==> src/rtl/tipi_link_seq_if.sv <==
// TIPI link register bus: Pi-side control/data bytes in, TI-side bytes and write strobes out.
interface tipi_link_seq_if;
    logic [7:0] tc;
    logic [7:0] td;
    logic [7:0] rc;
    logic [7:0] rd;
    logic       rc_we;
    logic       rd_we;

    modport master (input tc, td, output rc, rd, rc_we, rd_we);
    modport slave  (output tc, td, input rc, rd, rc_we, rd_we);
endinterface

==> src/rtl/tipi_link_seq.sv <==
// TIPI link message sequencer: byte-wise toggle handshake over the rc/rd/tc/td registers.
// Optional handshake watchdog enabled by defining TIPI_LINK_SEQ_TIMEOUT_EN.
module tipi_link_seq #(
    parameter int unsigned TIMEOUT_CYCLES = 1000000
) (
    input  logic        clk,
    input  logic        reset,
    input  logic        enable,
    tipi_link_seq_if.master lnk,
    input  logic        link_reset_evt,
    input  logic        tx_start,
    input  logic [15:0] tx_len,
    input  logic [7:0]  tx_data,
    input  logic        tx_valid,
    output logic        tx_ready,
    input  logic        rx_start,
    output logic [7:0]  rx_data,
    output logic        rx_valid,
    input  logic        rx_ready,
    output logic [15:0] rx_len,
    output logic        synced,
    output logic        busy,
    output logic        done,
    output logic        err
);
    typedef enum logic [2:0] {
        S_SYNC, S_IDLE, S_TX_BYTE, S_TX_ACK, S_RX_REQ, S_RX_ACK, S_RX_OUT
    } state_t;

    localparam logic [7:0] SYNC_BYTE = 8'hF1;
    localparam logic [7:0] TX_CMD    = 8'h02;
    localparam logic [7:0] RX_CMD    = 8'h06;

    state_t      state_q, state_d;
    logic [7:0]  rc_q, rc_d, rd_q, rd_d;
    logic        rc_we_q, rc_we_d, rd_we_q, rd_we_d;
    logic        t_q, t_d;
    logic        ph_q, ph_d;
    logic [1:0]  hdr_q, hdr_d;
    logic [15:0] len_q, len_d, rem_q, rem_d;
    logic [15:0] rx_len_q, rx_len_d;
    logic [7:0]  rx_data_q, rx_data_d;
    logic        sync_wr_q, sync_wr_d;
    logic        synced_q, synced_d;
    logic        done_q, done_d, err_q, err_d;

    logic        abort_w, ack_w, busy_w, tmo_hit;
    logic [15:0] rx_len_new;

    assign abort_w    = link_reset_evt | ~enable;
    assign ack_w      = (lnk.tc == rc_q);
    assign busy_w     = (state_q != S_IDLE) && (state_q != S_SYNC);
    assign rx_len_new = {rx_len_q[15:8], lnk.td};

`ifdef TIPI_LINK_SEQ_TIMEOUT_EN
    localparam int TMO_W = $clog2(TIMEOUT_CYCLES + 1);
    logic [TMO_W-1:0] tmo_q, tmo_d;
    logic             tmo_cnt_w;

    assign tmo_cnt_w = (state_q == S_TX_ACK) || (state_q == S_RX_ACK) || (state_q == S_SYNC);
    assign tmo_hit   = tmo_cnt_w && (tmo_q == TMO_W'(TIMEOUT_CYCLES - 1));
    // Counter restarts on every state change so each handshake gets its own budget.
    assign tmo_d     = (abort_w || !tmo_cnt_w || (state_d != state_q) || tmo_hit) ?
                       '0 : tmo_q + TMO_W'(1);

    always_ff @(posedge clk) begin
        if (reset) tmo_q <= '0;
        else       tmo_q <= tmo_d;
    end
`else
    // Watchdog compiled out; the limit folds away.
    assign tmo_hit = 1'b0 & (TIMEOUT_CYCLES != 0);
`endif

    always_ff @(posedge clk) begin
        if (reset) begin
            state_q   <= S_SYNC;
            rc_q      <= 8'h00;
            rd_q      <= 8'h00;
            rc_we_q   <= 1'b0;
            rd_we_q   <= 1'b0;
            t_q       <= 1'b0;
            ph_q      <= 1'b0;
            hdr_q     <= 2'd0;
            rx_len_q  <= 16'h0000;
            sync_wr_q <= 1'b0;
            synced_q  <= 1'b0;
            done_q    <= 1'b0;
            err_q     <= 1'b0;
        end else begin
            state_q   <= state_d;
            rc_q      <= rc_d;
            rd_q      <= rd_d;
            rc_we_q   <= rc_we_d;
            rd_we_q   <= rd_we_d;
            t_q       <= t_d;
            ph_q      <= ph_d;
            hdr_q     <= hdr_d;
            rx_len_q  <= rx_len_d;
            sync_wr_q <= sync_wr_d;
            synced_q  <= synced_d;
            done_q    <= done_d;
            err_q     <= err_d;
        end
        len_q     <= len_d;
        rem_q     <= rem_d;
        rx_data_q <= rx_data_d;
    end

    always_comb begin
        state_d = state_q;
        if (abort_w) begin
            state_d = S_SYNC;
        end else begin
            case (state_q)
                S_SYNC:    if (sync_wr_q && lnk.tc == SYNC_BYTE) state_d = S_IDLE;
                S_IDLE:    if (tx_start) state_d = S_TX_BYTE;
                           else if (rx_start) state_d = S_RX_REQ;
                S_TX_BYTE: if (ph_q) state_d = S_TX_ACK;
                S_TX_ACK: begin
                    if (ack_w) begin
                        case (hdr_q)
                            2'd0:    state_d = S_TX_BYTE;
                            2'd1:    state_d = (len_q == 16'd0) ? S_IDLE : S_TX_BYTE;
                            default: state_d = (rem_q == 16'd1) ? S_IDLE : S_TX_BYTE;
                        endcase
                    end else if (tmo_hit) begin
                        state_d = S_SYNC;
                    end
                end
                S_RX_REQ:  state_d = S_RX_ACK;
                S_RX_ACK: begin
                    if (ack_w) begin
                        case (hdr_q)
                            2'd0:    state_d = S_RX_REQ;
                            2'd1:    state_d = (rx_len_new == 16'd0) ? S_IDLE : S_RX_REQ;
                            default: state_d = S_RX_OUT;
                        endcase
                    end else if (tmo_hit) begin
                        state_d = S_SYNC;
                    end
                end
                S_RX_OUT:  if (rx_ready) state_d = (rem_q == 16'd1) ? S_IDLE : S_RX_REQ;
                default:   state_d = S_SYNC;
            endcase
        end
    end

    always_comb begin
        rc_d      = rc_q;
        rd_d      = rd_q;
        rc_we_d   = 1'b0;
        rd_we_d   = 1'b0;
        t_d       = t_q;
        ph_d      = ph_q;
        hdr_d     = hdr_q;
        len_d     = len_q;
        rem_d     = rem_q;
        rx_len_d  = rx_len_q;
        rx_data_d = rx_data_q;
        sync_wr_d = sync_wr_q;
        synced_d  = synced_q;
        done_d    = 1'b0;
        err_d     = 1'b0;
        if (abort_w) begin
            err_d     = busy_w;
            synced_d  = 1'b0;
            sync_wr_d = 1'b0;
            ph_d      = 1'b0;
        end else begin
            case (state_q)
                S_SYNC: begin
                    if (!sync_wr_q) begin
                        rc_d      = SYNC_BYTE;
                        rc_we_d   = 1'b1;
                        sync_wr_d = 1'b1;
                    end else if (lnk.tc == SYNC_BYTE) begin
                        synced_d = 1'b1;
                        t_d      = 1'b0;
                    end else if (tmo_hit) begin
                        err_d     = 1'b1;
                        sync_wr_d = 1'b0;
                    end
                end
                S_IDLE: begin
                    hdr_d = 2'd0;
                    ph_d  = 1'b0;
                    if (tx_start) len_d = tx_len;
                end
                S_TX_BYTE: begin
                    // Data byte goes out one cycle ahead of its rc strobe.
                    if (!ph_q) begin
                        if (hdr_q != 2'd2 || tx_valid) begin
                            case (hdr_q)
                                2'd0:    rd_d = len_q[15:8];
                                2'd1:    rd_d = len_q[7:0];
                                default: rd_d = tx_data;
                            endcase
                            rd_we_d = 1'b1;
                            ph_d    = 1'b1;
                        end
                    end else begin
                        rc_d    = TX_CMD | {7'd0, t_q};
                        rc_we_d = 1'b1;
                        ph_d    = 1'b0;
                    end
                end
                S_TX_ACK: begin
                    if (ack_w) begin
                        t_d = ~t_q;
                        case (hdr_q)
                            2'd0: hdr_d = 2'd1;
                            2'd1: begin
                                if (len_q == 16'd0) begin
                                    done_d = 1'b1;
                                end else begin
                                    hdr_d = 2'd2;
                                    rem_d = len_q;
                                end
                            end
                            default: begin
                                rem_d = rem_q - 16'd1;
                                if (rem_q == 16'd1) done_d = 1'b1;
                            end
                        endcase
                    end else if (tmo_hit) begin
                        err_d     = 1'b1;
                        sync_wr_d = 1'b0;
                        synced_d  = 1'b0;
                    end
                end
                S_RX_REQ: begin
                    rc_d    = RX_CMD | {7'd0, t_q};
                    rc_we_d = 1'b1;
                end
                S_RX_ACK: begin
                    if (ack_w) begin
                        t_d = ~t_q;
                        case (hdr_q)
                            2'd0: begin
                                rx_len_d[15:8] = lnk.td;
                                hdr_d          = 2'd1;
                            end
                            2'd1: begin
                                rx_len_d[7:0] = lnk.td;
                                if (rx_len_new == 16'd0) begin
                                    done_d = 1'b1;
                                end else begin
                                    hdr_d = 2'd2;
                                    rem_d = rx_len_new;
                                end
                            end
                            default: rx_data_d = lnk.td;
                        endcase
                    end else if (tmo_hit) begin
                        err_d     = 1'b1;
                        sync_wr_d = 1'b0;
                        synced_d  = 1'b0;
                    end
                end
                S_RX_OUT: begin
                    if (rx_ready) begin
                        rem_d = rem_q - 16'd1;
                        if (rem_q == 16'd1) done_d = 1'b1;
                    end
                end
                default: ;
            endcase
        end
    end

    assign lnk.rc    = rc_q;
    assign lnk.rd    = rd_q;
    assign lnk.rc_we = rc_we_q;
    assign lnk.rd_we = rd_we_q;
    assign tx_ready  = !abort_w && (state_q == S_TX_BYTE) && !ph_q && (hdr_q == 2'd2) && tx_valid;
    assign rx_valid  = (state_q == S_RX_OUT);
    assign rx_data   = rx_data_q;
    assign rx_len    = rx_len_q;
    assign synced    = synced_q;
    assign busy      = busy_w;
    assign done      = done_q;
    assign err       = err_q;
endmodule

==> src/flat_wrapper.sv <==
// flat-port wrapper written by rule: the top's interface ports become plain ports
module tipi_link_seq_flat 
#(
    parameter int unsigned TIMEOUT_CYCLES = 1000000
)
  (clk, reset, enable, link_reset_evt, tx_start, tx_len, tx_data, tx_valid, tx_ready, rx_start, rx_data, rx_valid, rx_ready, rx_len, synced, busy, done, err, lnk_tc, lnk_td, lnk_rc, lnk_rd, lnk_rc_we, lnk_rd_we);
  tipi_link_seq_if lnk_i ();
  input  logic clk;
  input  logic reset;
  input  logic enable;
  input  logic link_reset_evt;
  input  logic tx_start;
  input  logic [15:0] tx_len;
  input  logic [7:0] tx_data;
  input  logic tx_valid;
  output logic tx_ready;
  input  logic rx_start;
  output logic [7:0] rx_data;
  output logic rx_valid;
  input  logic rx_ready;
  output logic [15:0] rx_len;
  output logic synced;
  output logic busy;
  output logic done;
  output logic err;
  input wire logic [$bits(lnk_i.tc)-1:0] lnk_tc;
  input wire logic [$bits(lnk_i.td)-1:0] lnk_td;
  output wire logic [$bits(lnk_i.rc)-1:0] lnk_rc;
  output wire logic [$bits(lnk_i.rd)-1:0] lnk_rd;
  output wire logic [$bits(lnk_i.rc_we)-1:0] lnk_rc_we;
  output wire logic [$bits(lnk_i.rd_we)-1:0] lnk_rd_we;
  assign lnk_i.tc = lnk_tc;
  assign lnk_i.td = lnk_td;
  assign lnk_rc = lnk_i.rc;
  assign lnk_rd = lnk_i.rd;
  assign lnk_rc_we = lnk_i.rc_we;
  assign lnk_rd_we = lnk_i.rd_we;
  tipi_link_seq #(.TIMEOUT_CYCLES(TIMEOUT_CYCLES)) u_core (.clk(clk), .reset(reset), .enable(enable), .lnk(lnk_i), .link_reset_evt(link_reset_evt), .tx_start(tx_start), .tx_len(tx_len), .tx_data(tx_data), .tx_valid(tx_valid), .tx_ready(tx_ready), .rx_start(rx_start), .rx_data(rx_data), .rx_valid(rx_valid), .rx_ready(rx_ready), .rx_len(rx_len), .synced(synced), .busy(busy), .done(done), .err(err));
endmodule
==> config.mk <==
export PLATFORM = ihp-sg13g2
export DESIGN_NAME = tipi_link_seq_flat
export DESIGN_NICKNAME = d
export VERILOG_FILES = /design/src/rtl/tipi_link_seq_if.sv /design/src/rtl/tipi_link_seq.sv /design/src/flat_wrapper.sv
export SDC_FILE = /design/constraint.sdc
export NUM_CORES = 1
export LEC_CHECK = 0
export ABC_CLOCK_PERIOD_IN_PS = 1400
export BUFFER_PORTS_ARGS = -buffer_cell sg13g2_buf_2
export CORE_ASPECT_RATIO = 1.5
export CORE_MARGIN = 25
export CORE_UTILIZATION = 40
export DETAILED_ROUTE_END_ITERATION = 8
export PLACE_DENSITY = 0.7
export SETUP_SLACK_MARGIN = 0.02
export SYNTH_ARGS = -nofsm -noshare
export SYNTH_HDL_FRONTEND = slang
export SYNTH_SLANG_ARGS = --single-unit
==> constraint.sdc <==
create_clock -name clk -period 1.4 [get_ports clk]
set_input_delay 0.14 -clock clk [delete_from_list [all_inputs] [get_ports clk]]
set_output_delay 0.14 -clock clk [all_outputs]
set_load 0.005 [all_outputs]
Word-level counts from Yosys, hierarchy flattened:

Index checks and enable logic that the tools add are counted.

* bits in registers: 85
* input port bits: 48
* output and inout bits: 48
* word-level logic and storage cells: 142

* add/subtract/negate cells: 1
* equal/unequal tests: 30
* muxes and demuxes: 52
* bitwise logic cells: 7
* reduce and logical (&&, ||, !) cells: 35

Operators by type and width (count)
* two-way mux 16 bit: 6
* one-hot mux 16 bit (3 select lines): 1
* zero test 16 bit: 2
* one-hot mux 16 bit (2 select lines): 1
* two-way mux 3 bit: 9
* one-hot mux 8 bit (3 select lines): 1
* one-hot mux 3 bit (7 select lines): 1
* AND reduction 4 bit: 5
* inequality test 2 x 1 -> 1 bit, second input constant: 9
* == test 16 x 1 -> 1 bit, second input constant: 1
* two-way mux 8 bit: 2
* one-hot mux 8 bit (2 select lines): 1
* subtractor 16 x 1 -> 16 bit, second input constant: 1
* two-way mux 1 bit: 14
* two-way mux 2 bit: 6
* inequality test 3 bit, second input constant: 4
* one-hot mux 3 bit (2 select lines): 2
* nonzero test 3 bit: 4
* == test 3 bit, second input constant: 3
* AND reduction 9 bit: 1
* == test 8 bit: 1
* == test 8 bit, second input constant: 1
* inequality test 2 bit, second input constant: 4
* one-hot mux 2 bit (2 select lines): 2
* other kinds (22): 43

Logic depth before layout (Yosys ltp):

* depth after elaboration: 7
* depth in mapped cells: 10
* gate-level depth less buffers: 7

Worst setup path before layout:

Ideal clock, no wire load.

* path kind: reg2reg
* start: register u_core.rc_q[1], in the netlist u_core.lnk.rc[1]
* end: register u_core.rx_len_q[10], in the netlist u_core.rx_len[10]
* library setup time: 0.125 ns
* data arrival time: 1.112 ns
* required time: 1.275 ns
* slack: 0.164 ns
* stages on the path, launching flop included: 8
* buffers on the path: 1
* period minus slack after synthesis: 1.236 ns
* path through: dfrbpq_1 > xor2_1 > nor4_2 > nand2_1 > or4_1 > buf_4 > mux2_1 > nor2b_1

* longest elaborated chain between the ends: 2

RTL lines
* from (decl): line tipi_link_seq.sv:35 `logic [7:0] rc_q, rc_d, rd_q, rd_d;`
* from (signal assigned): line tipi_link_seq.sv:92 `rc_q <= rc_d;`
* == test 8 bit: line tipi_link_seq.sv:51 `assign ack_w = (lnk.tc == rc_q);`
* AND reduction 4 bit (no line)
* to (signal assigned): line tipi_link_seq.sv:99 `rx_len_q <= rx_len_d;`
* to (decl): line tipi_link_seq.sv:41 `logic [15:0] rx_len_q, rx_len_d;`

Every way passes these cells.
A chain may end at the register's enable or synchronous reset.

Worst setup path in the final report:

* start: register u_core.rc_q[2], in the netlist u_core.lnk.rc[2]
* end: register u_core.rem_q[12]

* longest elaborated chain between the ends: 3
* elaborated cells on any way between the ends: 4
* classes of those cells: eq/ne (3); reduce/logical (1)

RTL lines
* == test 8 bit *: line tipi_link_seq.sv:51
* inequality test 2 x 1 -> 1 bit (no line)
* AND reduction 9 bit (no line) *
* to (signal assigned): line tipi_link_seq.sv:106 `rem_q <= rem_d;`
* to (decl): line tipi_link_seq.sv:40 `logic [15:0] len_q, len_d, rem_q, rem_d;`

Mark *: on every way between the ends. The rest lies on a longest branch, timed or not.

==> results <==
- The headroom to the max-slew limit is 0.909.
- Using the TritonRoute via totals, the vias-per-cell ratio works out to between 5 and 6.
- Of all nets on the critical path, the largest fanout is 8.
- The critical path goes through xor2_1 -> nor4_2 -> a21oi_2 -> or4_1 -> buf_8 -> buf_16 -> o21ai_1 -> o21ai_1.
- The final non-filler cell total is 767.
- The max-fanout violation count was 1.
- For this design the static power due to leakage is 640 nW.
- For this run, the register share of the synthesized area comes to 0.473.
- The tree built by TritonCTS fans out to 81 sinks.
- The final layout contains 802 nets.
- The setup clock skew after layout is 0.00996 ns.
- The count of cell types in the netlist is 35.
- The first detailed-routing pass took 5 iterations.
- The die width is 168 microns.
- The data arrival time of the critical path is 1.59 ns.
- The largest net degree at the start of global routing is 17.
- The top-level port count is 96.
- The HPWL after detailed placement is between 15 and 20 mm.
- The via count of the first global-routing pass is 4463.
- Dividing the detail-routed wire length by the instance count gives 27.6 microns.
- The worst setup path is launched from a flip-flop.
- The mapped cell area is between 8000 and 9000 sq um.
- The share of the clock period used by the worst path after layout is 1.01.
- The synthesis-stage register bit count is 81.
- The min-delay analysis places its worst path in the category in2reg.
- The maximum single-stage delay on the critical path is 0.29 ns.
- The share of total power dissipated in the clock network is 0.433.
- By startpoint and endpoint, the worst setup path is classified as reg2reg.
- The final-layout fill cell count is between 1000 and 1500.
- TritonCTS built the clock tree.
- The gate count after technology mapping is 495.
- The detail route stage leaves a number of antenna-violating nets equal to 0.
- Setup violations remaining at the end of the flow were counted as 4.
- The Yosys warning count is 1.
- The final setup slack of the worst path is -0.0119 ns.
- A synthesized cell averages between 15 and 20 sq um.
- The full die area is 38300 sq um.
- Of the total power, combinational logic draws 0.027.
- The count of port buffers added during placement is 94.
- The worst path buffer plus inverter count is 2.
- The final period demand of the worst path is approximately 1.4 ns.
- In the final timing run, aggregate negative setup slack is -0.0207 ns.
- The total wire length is 21.2 mm.
- For this run, design rule violations remaining after detail routing come to 0.
- The clock tree root buffer cell is buf_8.
- VDD sags by at most 10200 uV.
- The relative contribution of sequential cells to total power is 0.539.
- The core box area is slightly above 20000 sq um.
- Power spread over the standard cell area amounts to 518 nW/um^2.
- The total number of vias is around 4500.
- The clock latency on the worst-skew pair is 0.30 ns.
- The number of levels in the clock H-tree is 4.
- The flow ran to the end, but the final reports show violations.
- The analysis attributes to net switching a power of 0.000886 W.
- Registers take 3980 sq um.
- Cell internal power was estimated by the tool at about 0.0050 W.
- The clock transition at the register clock pins on the worst setup and hold paths after CTS is 0.03 ns.
- The initial DRC count is a little under 300.
- Derived from the worst setup path, the maximum achievable clock frequency is 708 MHz.
- Setup repair after global routing could not meet its margin everywhere.
- The flow inserted 0 tap cells.
- Once placement completed, the tool counted placed cells totaling 723.
- The checks that failed: max-fanout violations, negative setup slack.
- The longest clock path from root to sink contains 2 buffers.
- Overall power consumption after layout is estimated at 0.00584 W.
- Compared with the post-synthesis result, the final layout area differs by 34.4%.
- The fraction of final layout cells sized beyond drive strength 1 is 0.222.
- STA classifies the critical path endpoint as a flip-flop.
- The initial core utilization is 0.410.
- The largest individual stage delay along the critical path comes from the cell or4_1.
- The first global-routing pass estimated 31.8 mm of wire.
- The switching power as a share of total power is 0.152.
- The final core utilization is 0.552.
- The initial antenna violation count is 0.
- The max-slew violation count is 0.
- OpenSTA, run right after detailed placement, puts the worst setup slack at -0.0108 ns.
- For flop-to-flop paths, the worst setup slack is -0.01 ns.
- The count of inserted antenna diode cells is 0.
- Buffers inserted during clock tree synthesis total 17.
- The count of endpoints failing hold in the final timing report was 0.
- The routability congestion estimate is 0.541.
- After floorplanning, the core was divided into 46 placement rows.
- Summing all multi-input logic gate instances after layout gives about 4000 sq um.
- The cell family contributing the most delay on the critical path is simple AND/OR/NAND/NOR gates.
- After global routing the overflow that remains totals 0.
- The global-route usage over all layers is 0.0747.
- Among the stages of the critical path, the cell type that occurs most often is o21ai_1.
- Across the run, the number of max-cap violations was 0.
- For the worst setup path, the data required time is 1.58 ns.
- The die boundary height is 227 microns.
- The slew at the pin closest to its max-slew limit is 0.229 ns.
through the flow:
stage	hold WS (ns)	instance area [sq um]
floorplan	0.269	8970
global placement	0.281	10200
detailed placement	0.289	10200
CTS	0.0129	11100
global route	0.000811	11300
finish	0.0278	11300
state kept, by name, indices dropped and copies added, names as in the netlist, 2 cells and up:
name,flops
u_core.state_q,3
u_core.len_q,16
u_core.rem_q,16
u_core.rx_len,16
u_core.lnk.rd,8
u_core.hdr_q,2
u_core.lnk.rc,4
u_core.rx_data,8
power groups by stage:
stage          clock network (W)  registers [W]  logic [W]
2_1_floorplan                  0        0.00318  0.0000607
3_3_place_gp                   0        0.00318   0.000143
3_5_place_dp                   0        0.00318   0.000148
4_1_cts                  0.00257        0.00315   0.000149
5_1_grt                  0.00266        0.00315   0.000177
6_report                 0.00253        0.00315   0.000159
placed cells by master, fill, tap and decap left out, types with 3 or more instances in the layout:
master    instances
buf_2           110
tiehi            81
buf_1            79
dfrbpq_1         76
mux2_1           47
o21ai_1          46
nor2b_1          36
a21oi_1          32
nand2_1          31
nor2_1           31
inv_1            26
nor3_1           17
buf_16           17
nand2b_1         16
a221oi_1         16
nor4_1           13
nor4_2            8
nand4_1           8
nor2b_2           7
nor3_2            7
and4_1            7
and2_1            6
nand3_1           5
or2_1             5
buf_8             5
buf_4             5
dfrbpq_2          5
xor2_1            4
a22oi_1           3
or3_1             3
final cells by class:
class,instances,share of cell area
Multi-Input combinational cell,361,0.356
Inverter,11,0.00531
Sequential cell,81,0.353
Clock inverter,15,0.00724
Timing Repair Buffer,200,0.160
Tie cell,82,0.0528
Clock buffer,17,0.0664
cell usage after synthesis, drive strengths merged:
library cell	number	area share
a21o	2	0.0030
a22oi	3	0.0039
and4	7	0.012
mux2	47	0.10
and3	2	0.0030
xor2	4	0.0069
or2	5	0.0054
nand3	5	0.0054
nor3	24	0.029
dfrbpq	81	0.47
o21ai	46	0.050
or3	3	0.0045
nand2b	16	0.017
nor4	21	0.032
nor2b	43	0.048
a221oi	16	0.028
and2	7	0.0076
inv	11	0.0071
nand3b	2	0.0030
nand2	31	0.027
a21oi	34	0.037
or4	2	0.0035
buf	40	0.051
nor2	33	0.029
tiehi	1	0.00086
nand4	8	0.010
tielo	1	0.00086
worst register-to-register path, delay by kind of cell (launching register included):
| kind | cells | stage delay [ns] |
|---|---|---|
| AO/OA/AOI/OAI | 3 | 0.26 |
| XOR/XNOR | 1 | 0.11 |
| buffers and inverters | 2 | 0.20 |
| flip-flops | 1 | 0.19 |
| AND/OR/NAND/NOR | 2 | 0.54 |
layer usage:
metal / GRT usage / wire length [microns]
Metal4: 0.00400 / 1560
Metal5: 0 / 0
Metal3: 0.104 / 8340
Metal2: 0.202 / 11300
logic make-up (layout without fill, tap and decap cells):
group | after synthesis | count (layout) | synth area share
simple gates | 209 | 209 | 0.237
compound gates | 101 | 101 | 0.122
flops | 81 | 81 | 0.473
buf+inv | 51 | 243 | 0.0586
mux | 47 | 47 | 0.102
xor+xnor | 4 | 4 | 0.00692
other cells | 2 | 82 | 0.00173
final timing paths:
| kind | cells past startpoint | startpoint | end |
|---|---|---|---|
| setup / recovery | 8 | u_core.lnk.rc[2] | u_core.rem_q[12] |
| hold / removal | 2 | tx_len[3] | u_core.len_q[3] |
| hold reg to reg | 2 | u_core.synced | u_core.synced |
| setup reg to reg | 8 | u_core.lnk.rc[2] | u_core.rem_q[12] |
what timing repair did:
item                                    in CTS  in global routing
pin swaps                                    6                 19
hold buffers                                 0                  1
resized for setup                            4                 27
setup buffers                                4                  8
endpoints found under the setup margin      11                 54
hold endpoints to repair                     0                  1
No activity file was read; power rests on OpenSTA's default activity.
